File: config.mk
export PLATFORM = asap7
export DESIGN_NAME = pipe_ctrl_flat
export DESIGN_NICKNAME = d
export VERILOG_FILES = /design/src/rtl/pipe_ctrl_if.sv /design/src/rtl/pipe_ctrl.sv /design/src/flat_wrapper.sv
export SDC_FILE = /design/constraint.sdc
export NUM_CORES = 1
export LEC_CHECK = 0
export ABC_AREA = 1
export BUFFER_PORTS_ARGS = -buffer_cell BUFx2_ASAP7_75t_R
export CORE_ASPECT_RATIO = 1.25
export CORE_MARGIN = 1.2
export CORE_UTILIZATION = 44
export CORNER = TC
export CTS_CLUSTER_SIZE = 28
export DETAILED_ROUTE_END_ITERATION = 12
export GPL_TIMING_DRIVEN = 0
export PLACE_DENSITY_LB_ADDON = 0.2
export SYNTH_ARGS = -nofsm -noshare
export SYNTH_HDL_FRONTEND = slang
export SYNTH_SLANG_ARGS = --single-unit
File: constraint.sdc
# times in ps, capacitances in fF
create_clock -name clk_i -period 270 [get_ports clk_i]
set_input_delay 27 -clock clk_i [delete_from_list [all_inputs] [get_ports clk_i]]
set_output_delay 27 -clock clk_i [all_outputs]
set_load 5 [all_outputs]
File: src/rtl/pipe_ctrl_if.sv
// Request/response bundle between EX, bus arbiter, CLINT and the pipeline controller.
// With PIPE_CTRL_PERF_EN defined, it also carries the stall and redirect counters.
interface pipe_ctrl_if #(
   parameter int ADDR_W = 32
);
   logic              jump_flag_i;
   logic [ADDR_W-1:0] jump_addr_i;
   logic              ex_hold_i;
   logic              bus_hold_i;
   logic              int_req_i;
   logic [ADDR_W-1:0] int_addr_i;
   logic              int_done_i;
   logic [2:0]        hold_flag_o;
   logic              jump_flag_o;
   logic [ADDR_W-1:0] jump_addr_o;
   logic              busy_o;
`ifdef PIPE_CTRL_PERF_EN
   logic [31:0]       stall_cnt_o;
   logic [31:0]       redirect_cnt_o;

   modport master (
      output jump_flag_i, jump_addr_i, ex_hold_i, bus_hold_i, int_req_i, int_addr_i, int_done_i,
      input  hold_flag_o, jump_flag_o, jump_addr_o, busy_o, stall_cnt_o, redirect_cnt_o
   );
   modport slave (
      input  jump_flag_i, jump_addr_i, ex_hold_i, bus_hold_i, int_req_i, int_addr_i, int_done_i,
      output hold_flag_o, jump_flag_o, jump_addr_o, busy_o, stall_cnt_o, redirect_cnt_o
   );
`else
   modport master (
      output jump_flag_i, jump_addr_i, ex_hold_i, bus_hold_i, int_req_i, int_addr_i, int_done_i,
      input  hold_flag_o, jump_flag_o, jump_addr_o, busy_o
   );
   modport slave (
      input  jump_flag_i, jump_addr_i, ex_hold_i, bus_hold_i, int_req_i, int_addr_i, int_done_i,
      output hold_flag_o, jump_flag_o, jump_addr_o, busy_o
   );
`endif
endinterface

File: src/rtl/pipe_ctrl.sv
// Pipeline controller: merges stall/redirect sources into one hold level and one PC redirect.
// Optional PIPE_CTRL_PERF_EN adds saturating stall and redirect counters.
module pipe_ctrl #(
   parameter int FLUSH_CYCLES = 2,
   parameter int ADDR_W       = 32
) (
   input logic        clk_i,
   input logic        rst_n_i,
   pipe_ctrl_if.slave bus
);
   localparam logic [2:0] HOLD_NONE  = 3'd0;
   localparam logic [2:0] HOLD_PC    = 3'd1;
   localparam logic [2:0] HOLD_ID    = 3'd3;
   localparam logic [2:0] FLUSH_INIT = 3'(FLUSH_CYCLES - 1);
   localparam bit         FLUSH_EN   = (FLUSH_CYCLES > 1);

   typedef enum logic [1:0] {S_RUN, S_FLUSH, S_INT} state_t;

   state_t            r_state, w_state_nxt;
   logic [2:0]        r_cnt, w_cnt_nxt;
   logic [2:0]        w_fsm_hold, w_hold;
   logic              w_jump;
   logic [ADDR_W-1:0] w_addr;

   always_ff @(posedge clk_i or negedge rst_n_i) begin
      if (!rst_n_i) begin
         r_state <= S_RUN;
         r_cnt   <= 3'd0;
      end else begin
         r_state <= w_state_nxt;
         r_cnt   <= w_cnt_nxt;
      end
   end

   always_comb begin
      w_state_nxt = r_state;
      w_cnt_nxt   = r_cnt;
      w_fsm_hold  = HOLD_NONE;
      w_jump      = 1'b0;
      w_addr      = '0;
      case (r_state)
         S_RUN: begin
            if (bus.int_req_i) begin
               w_jump      = 1'b1;
               w_addr      = bus.int_addr_i;
               w_fsm_hold  = HOLD_ID;
               w_state_nxt = S_INT;
               w_cnt_nxt   = 3'd0;
            end else if (bus.jump_flag_i) begin
               w_jump     = 1'b1;
               w_addr     = bus.jump_addr_i;
               w_fsm_hold = HOLD_ID;
               if (FLUSH_EN) begin
                  w_state_nxt = S_FLUSH;
                  w_cnt_nxt   = FLUSH_INIT;
               end
            end
         end
         S_FLUSH: begin
            // A jump here was fetched down the wrong path, so only interrupts may redirect.
            w_fsm_hold = HOLD_ID;
            if (bus.int_req_i) begin
               w_jump      = 1'b1;
               w_addr      = bus.int_addr_i;
               w_state_nxt = S_INT;
               w_cnt_nxt   = 3'd0;
            end else begin
               w_cnt_nxt = r_cnt - 3'd1;
               if (r_cnt <= 3'd1) begin
                  w_state_nxt = S_RUN;
                  w_cnt_nxt   = 3'd0;
               end
            end
         end
         S_INT: begin
            w_fsm_hold = HOLD_ID;
            if (bus.int_done_i) begin
               if (FLUSH_EN) begin
                  w_state_nxt = S_FLUSH;
                  w_cnt_nxt   = FLUSH_INIT;
               end else begin
                  w_state_nxt = S_RUN;
               end
            end
         end
         default: begin
            w_state_nxt = S_RUN;
            w_cnt_nxt   = 3'd0;
         end
      endcase
   end

   // Hold levels are ordered by severity, so merging is a max.
   always_comb begin
      w_hold = w_fsm_hold;
      if (bus.bus_hold_i && (HOLD_PC > w_hold)) w_hold = HOLD_PC;
      if (bus.ex_hold_i) w_hold = HOLD_ID;
   end

   assign bus.hold_flag_o = rst_n_i ? w_hold : HOLD_ID;
   assign bus.jump_flag_o = rst_n_i & w_jump;
   assign bus.jump_addr_o = rst_n_i ? w_addr : '0;
   assign bus.busy_o      = rst_n_i & (r_state != S_RUN);

`ifdef PIPE_CTRL_PERF_EN
   logic [31:0] r_stall_cnt, r_redir_cnt;

   always_ff @(posedge clk_i or negedge rst_n_i) begin
      if (!rst_n_i) begin
         r_stall_cnt <= '0;
         r_redir_cnt <= '0;
      end else begin
         if ((w_hold != HOLD_NONE) && (r_stall_cnt != '1)) r_stall_cnt <= r_stall_cnt + 32'd1;
         if (w_jump && (r_redir_cnt != '1)) r_redir_cnt <= r_redir_cnt + 32'd1;
      end
   end

   assign bus.stall_cnt_o    = r_stall_cnt;
   assign bus.redirect_cnt_o = r_redir_cnt;
`endif
endmodule

File: src/flat_wrapper.sv
// flat-port wrapper written by rule: the top's interface ports become plain ports
module pipe_ctrl_flat 
#(
   parameter int FLUSH_CYCLES = 2,
   parameter int ADDR_W       = 32
)
  (clk_i, rst_n_i, bus_jump_flag_i, bus_jump_addr_i, bus_ex_hold_i, bus_bus_hold_i, bus_int_req_i, bus_int_addr_i, bus_int_done_i, bus_hold_flag_o, bus_jump_flag_o, bus_jump_addr_o, bus_busy_o);
  pipe_ctrl_if #(.ADDR_W(ADDR_W)) bus_i ();
  input logic clk_i;
  input logic rst_n_i;
  input wire logic [$bits(bus_i.jump_flag_i)-1:0] bus_jump_flag_i;
  input wire logic [$bits(bus_i.jump_addr_i)-1:0] bus_jump_addr_i;
  input wire logic [$bits(bus_i.ex_hold_i)-1:0] bus_ex_hold_i;
  input wire logic [$bits(bus_i.bus_hold_i)-1:0] bus_bus_hold_i;
  input wire logic [$bits(bus_i.int_req_i)-1:0] bus_int_req_i;
  input wire logic [$bits(bus_i.int_addr_i)-1:0] bus_int_addr_i;
  input wire logic [$bits(bus_i.int_done_i)-1:0] bus_int_done_i;
  output wire logic [$bits(bus_i.hold_flag_o)-1:0] bus_hold_flag_o;
  output wire logic [$bits(bus_i.jump_flag_o)-1:0] bus_jump_flag_o;
  output wire logic [$bits(bus_i.jump_addr_o)-1:0] bus_jump_addr_o;
  output wire logic [$bits(bus_i.busy_o)-1:0] bus_busy_o;
  assign bus_i.jump_flag_i = bus_jump_flag_i;
  assign bus_i.jump_addr_i = bus_jump_addr_i;
  assign bus_i.ex_hold_i = bus_ex_hold_i;
  assign bus_i.bus_hold_i = bus_bus_hold_i;
  assign bus_i.int_req_i = bus_int_req_i;
  assign bus_i.int_addr_i = bus_int_addr_i;
  assign bus_i.int_done_i = bus_int_done_i;
  assign bus_hold_flag_o = bus_i.hold_flag_o;
  assign bus_jump_flag_o = bus_i.jump_flag_o;
  assign bus_jump_addr_o = bus_i.jump_addr_o;
  assign bus_busy_o = bus_i.busy_o;
  pipe_ctrl #(.FLUSH_CYCLES(FLUSH_CYCLES), .ADDR_W(ADDR_W)) u_core (.clk_i(clk_i), .rst_n_i(rst_n_i), .bus(bus_i));
endmodule
==> reports/results.ini, run 1 <==
[final_layout]
final_cells = 374
n_fill_cell = 244
fin_nets = 392
drive_gt1_share_pct = 60.9
syn2layout_area_growth_pct = 64.1
antennaDiodeCount = 0

[setup_path]
path_delay_family = flip-flops
cp_max_fo = 10
crit_required_ps = 243
slowest_delay_ps = 73
start_kind = flip-flop
arrival_ps = 244
crit_slowest_cell = DFFASRHQNx1
crit_chain = AND2x2, BUFx6f, BUFx12f, NAND2x1, AOI21x1, BUFx3
crit_type = reg -> out
r2r_setup_slack_ps = 41
cp-end-kind = primary output
crit_buf_inv = 3

[synth]
ys_top_cells_by_count = NAND2x1 (57), AOI21x1 (35), AND2x2 (29)
ys_ff_latch = 5
ys.flop_type = DFFASRHQNx1
syn_area_um2 = 20.4
yosysTopAreaCellShare_pct = 24.4
ys_warn_count = 1
synth.avg_cell_area_um2 = 0.108
synthCells = 189
yosysMostFrequentCell = NAND2x1
async_flop_share_pct = 100
ys_seq_area_share_pct = 9.28
synth_cell_types = 22
synth_area_leaders = NAND2x1 (24%), AOI21x1 (20%), AND2x2 (12%), DFFASRHQNx1 (9.3%), NAND2x2 (7.1%)
yosysTopAreaCell = NAND2x1

[sta]
worst_pin_slew_ps = 64.6
hold_viol = 0
relSlewSlack_pct = 79.8
finalCritPeriodShare_pct = 100
rsz0062_at_grt = true
report.final.slew_viol_count = 0
finalCriticalPeriod_ps = 271
fin_ws_ps = -0.729
max_freq_mhz = 3690
timing.hold.ws_ps = 1.88
finClkSkew_ps = 1.67
setup_viol = 3

[min_path]
min_path_type = in -> async

[die]
core-area_um2 = 44.1
io_pins = 108
fp.dieH_um = 10.0
dieArea_um2 = 85.1
die_w_um = 8.49
rows = 27
start_util_pct = 46.3

[cts]
tritoncts = built
h-tree-depth = 1
clkSlewWorstSetupHoldPaths_ps = 14
cts_buffers = 3
cts-root-buf = BUFx2
cts_num_sinks = 5
clock_latency_ps = 36
cts_buffer_depth = 2

[drt]
first_iter_violations = 16
avgRoutedWirePerCell_um = 1.57
wl_m2_um = 177
drt_pass1_iterations = 3
top_layer = M5
wl_m3_um = 285
dr_total_vias = 2054
via_per_inst = 5.49
postRouteAntennaNets = 0
drcViolationCount = 0
wl_um = 586
dr_wl_m4_um = 58

[global_routing]
grt_max_degree = 11
grt_pass1_vias = 2034
grt_pass1_wl_um = 901
grt_overflow = 0
track_usage_pct = 8.13

[pwr]
power_density_mw_per_mm2 = 10300
peakVddDrop_v = 0.00307
p_leak_nw = 32.8

[run_status]
violations = setup timing
status = finished with violations

[placed_design]
gp_routability_congestion = 0.553
io_buffers = 104
place_inst = 351
dp_hpwl_um = 477

[run]
maxCapViolations = 0

[worst paths after layout]
| check | start | depth (start not counted) | end |
|---|---|---|---|
| max in group asynchronous | rst_n_i | 2 | u_core.r_state[0]$_DFFE_PN0P_ |
| max reg2reg | u_core.r_state[1]$_DFFE_PN0P_ | 7 | u_core.r_cnt[2]$_DFFE_PN0P_ |
| max | u_core.r_state[1]$_DFFE_PN0P_ | 6 | bus_jump_addr_o[3] |
| min reg2reg | u_core.r_cnt[2]$_DFFE_PN0P_ | 1 | u_core.r_cnt[2]$_DFFE_PN0P_ |
| min in group clk_i | bus_int_req_i | 3 | u_core.r_state[1]$_DFFE_PN0P_ |
| min | rst_n_i | 2 | u_core.r_cnt[0]$_DFFE_PN0P_ |
[kinds of logic after synthesis]
family,count (synthesis),share of synthesized area (%)
simple gates,106,50.6
compound gates,46,25.3
buf+inv,29,13.6
flops,5,9.28
other cells,2,0.428
xor+xnor,1,0.785
[power breakdown]
group,switching [mW],leakage [nW],internal [mW]
Clock,0.0100,0.273,0.0148
Sequential,0.00702,0.795,0.0257
Combinational,0.151,31.7,0.136
[registers in the layout, summed over array words and instances (netlist names)]
| register | flops |
|---|---|
| u_core.r_cnt | 3 |
| u_core.r_state | 2 |
[cell type report]
cell class              instances  area, um2  area share [%]
multi-input cells             153       16.2            48.3
repair buffers                123       10.2            30.4
plain buffers                  15       2.32            6.92
flip-flops and latches          5       1.90            5.65
well taps                      54       1.57            4.70
inverters                      14      0.773            2.31
clock buffers                   4      0.292           0.870
tie cells                       6      0.262           0.783
[worst register-to-register path, delay by kind of cell (launching register included)]
kind,cells,stage delay [ps]
flops,1,71
buf+inv,3,68
compound gates,1,15
simple gates,3,56
[per-layer routing]
layer  vias up  track usage, %
M1         844               -
M2        1006            16.4
M3         135            15.7
M4          69            2.35
M5           0            5.28
M6           0               0
M7           -               0
[metrics by stage]
| step | cell area (um2) | TNS [ps] | worst slack [ps] | power (mW) | utilization, % |
|---|---|---|---|---|---|
| final | 33.5 | -1.59 | -0.729 | 0.345 | 76.0 |
| after global routing | 33.5 | -118 | -7.75 | 0.357 | 76.0 |
| after floorplan | 20.6 | 0 | 45.1 | 0.212 | - |
| after global placement | 29.8 | 0 | 15.6 | 0.257 | 67.5 |
| after detailed placement | 29.8 | 0 | 14.9 | 0.259 | 67.5 |
| after CTS | 30.9 | -24.9 | -1.92 | 0.301 | 70.1 |
[repair_timing]
action,CTS,global route
setup buffers,4,11
gates resized for setup,24,31
pin swaps,2,1
cloned,0,3
endpoints found under the setup margin,23,28
hold endpoints to repair,5,0
hold buffers,1,0
[placed cells by master (no fill, tap or decap)]
| cell type | n |
|---|---|
| BUFx2 | 85 |
| NAND2x1 | 48 |
| BUFx3 | 45 |
| AOI21x1 | 35 |
| AND2x2 | 29 |
| NAND2x2 | 19 |
| INVx1 | 12 |
| BUFx12f | 8 |
| AO21x1 | 6 |
| DFFASRHQNx1 | 5 |
| TIEHIx1 | 5 |
| BUFx6f | 4 |
| NAND3x1 | 4 |
| OAI21x1 | 4 |
| NOR2x1 | 3 |
| INVx11 | 1 |
| AND3x4 | 1 |
| INVx2 | 1 |
| AND3x1 | 1 |
| OA21x2 | 1 |
| NOR3x1 | 1 |
| XNOR2x2 | 1 |
| TIELOx1 | 1 |
(Power assumes the default switching activity.)
==> inputs of run 2 (changes only) <==
Settings changed: CORE_MARGIN 1.2 to 1.5, CORE_UTILIZATION 44 to 43, SKIP_LAST_GASP set to 1.
==> reports/results.ini, run 2 (same netlist as run 1, synthesis figures left out) <==
[run_status]
status = finished clean

[final_layout]
fin_nets = 388
regMostFlops = u_core.r_cnt
antennaDiodeCount = 0
drive_gt1_share_pct = 60.8
final_cells = 372
postLayoutCellArea_um2 = 32.9
layout_commonest_cell = BUFx2
most-common-layout-cells = BUFx2 (94), NAND2x1 (47), BUFx3 (35), AOI21x1 (35), AND2x2 (29)
largest_reg_flops = 3
syn2layout_area_growth_pct = 60.9
reg_top3 = u_core.r_cnt: 3 flops, u_core.r_state: 2 flops
utilization_pct = 71.2

[sta]
max_freq_mhz = 3760
setup_viol = 0
finalCritPeriodShare_pct = 98.5
relSlewSlack_pct = 79.7
finClkSkew_ps = 1.64
worst_pin_slew_ps = 65.0
hold_viol = 0
report.final.slew_viol_count = 0
rsz0062_at_grt = true
fin_ws_ps = 4.05
finalCriticalPeriod_ps = 266

[drt]
avgRoutedWirePerCell_um = 1.55
drcViolationCount = 0
drt_pass1_iterations = 2
via_per_inst = 5.40
wl_m2_um = 199
postRouteAntennaNets = 0
wl_um = 578
dr_total_vias = 2009
first_iter_violations = 5
top_layer = M5
wl_m3_um = 251
dr_wl_m4_um = 46

[min_path]
min_path_type = in -> async

[setup_path]
crit_required_ps = 243
crit_type = reg -> out
crit_chain = AND2x2, BUFx2, BUFx3, NAND2x1, AOI21x1, BUFx2
cpMostUsedCell = BUFx2
slowest_delay_ps = 70
cp_max_fo = 4
start_kind = flip-flop
arrival_ps = 239
crit_slowest_cell = DFFASRHQNx1
cp-end-kind = primary output

[die]
io_pins = 108
rows = 28
die_w_um = 9.16
core-area_um2 = 46.1
start_util_pct = 44.3
dieArea_um2 = 98.1
fp.dieH_um = 10.7

[global_routing]
grt_overflow = 0
grt_max_degree = 11
track_usage_pct = 6.82
grt_pass1_wl_um = 871
grt_pass1_vias = 1904

[pwr]
peakVddDrop_v = 0.00229
power_density_mw_per_mm2 = 9970
p_leak_nw = 31.0

[cts]
cts_num_sinks = 5
clock_latency_ps = 36
clkSlewWorstSetupHoldPaths_ps = 13
cts_buffer_depth = 2
tritoncts = built
cts-root-buf = BUFx2
h-tree-depth = 1
cts_buffers = 3

[placed_design]
place_area_um2 = 29.8
dp_slack_ps = 15.8
place_inst = 353
io_buffers = 104
dp_hpwl_um = 491
gp_routability_congestion = 0.523

[run]
maxCapViolations = 0

[run 2: cell types whose count changed in the layout (fill, tap and decap cells not counted)]
| cell | before | now |
|---|---|---|
| BUFx3 | 45 | 35 |
| BUFx2 | 85 | 94 |
| NAND2x1 | 48 | 47 |
| BUFx6f | 4 | 2 |
| NAND2x2 | 19 | 20 |
| BUFx12f | 8 | 7 |
[run 2: worst paths after layout]
check	startpoint	to	slack, ps	depth (start not counted)
worst max-delay path	u_core.r_state[1]$_DFFE_PN0P_	bus_jump_addr_o[12]	4	6
worst min-delay path	rst_n_i	u_core.r_state[1]$_DFFE_PN0P_	3	2
worst max register to register	u_core.r_state[1]$_DFFE_PN0P_	u_core.r_cnt[1]$_DFFE_PN0P_	46	7
worst min register to register	u_core.r_cnt[2]$_DFFE_PN0P_	u_core.r_cnt[2]$_DFFE_PN0P_	57	1
max in group asynchronous	rst_n_i	u_core.r_cnt[0]$_DFFE_PN0P_	252	2
min in group clk_i	bus_int_req_i	u_core.r_state[1]$_DFFE_PN0P_	13	3
[run 2: metrics by stage]
stage | hold slack (ps) | TNS (ps) | power, mW
3_5_place_dp | 26.8 | 0 | 0.259
6_report | 3.25 | 0 | 0.328
3_3_place_gp | 26.7 | 0 | 0.258
4_1_cts | 3.32 | -0.530 | 0.304
2_1_floorplan | 5.84 | 0 | 0.212
5_1_grt | 4.20 | -32.3 | 0.341
[run 2: power breakdown]
part | internal (mW) | switching, mW | total, mW
clock | 0.0148 | 0.00961 | 0.0244
combinational | 0.123 | 0.148 | 0.271
sequential | 0.0257 | 0.00651 | 0.0322
total | 0.164 | 0.164 | 0.328
[run 2: worst max-delay path, delay by kind of cell, from the launching register on]
kind                   cells  cell delay [ps]
buffers and inverters      3               76
DFF                        1               70
AOI/OAI and AO/OA          1               11
and+or+nand+nor            2               44
[run 2: area by class of cell]
class | instances | area (um2)
Timing Repair Buffer | 120 | 9.70
Tap cell | 56 | 1.63
Fill cell | 284 | 13.3
Multi-Input combinational cell | 153 | 16.3
Sequential cell | 5 | 1.90
Tie cell | 6 | 0.262
Inverter | 14 | 0.773
Buffer | 14 | 2.06
Clock buffer | 4 | 0.292
[run 2: what timing repair did]
action / 4_1_cts / 5_1_grt
pin swaps: 2 / 3
setup buffers: 5 / 7
resized for setup: 24 / 21
endpoints found under the hold margin: 5 / 0
endpoints found under the setup margin: 23 / 28
hold buffers: 1 / 0
cloned: 0 / 3
[run 2: per-layer routing]
metal  vias up  GRT usage (%)
M3         130           12.8
M4          72           2.48
M2         971           12.8
M5           0           5.51
M7           -              0
M1         836              -
M6           0              0
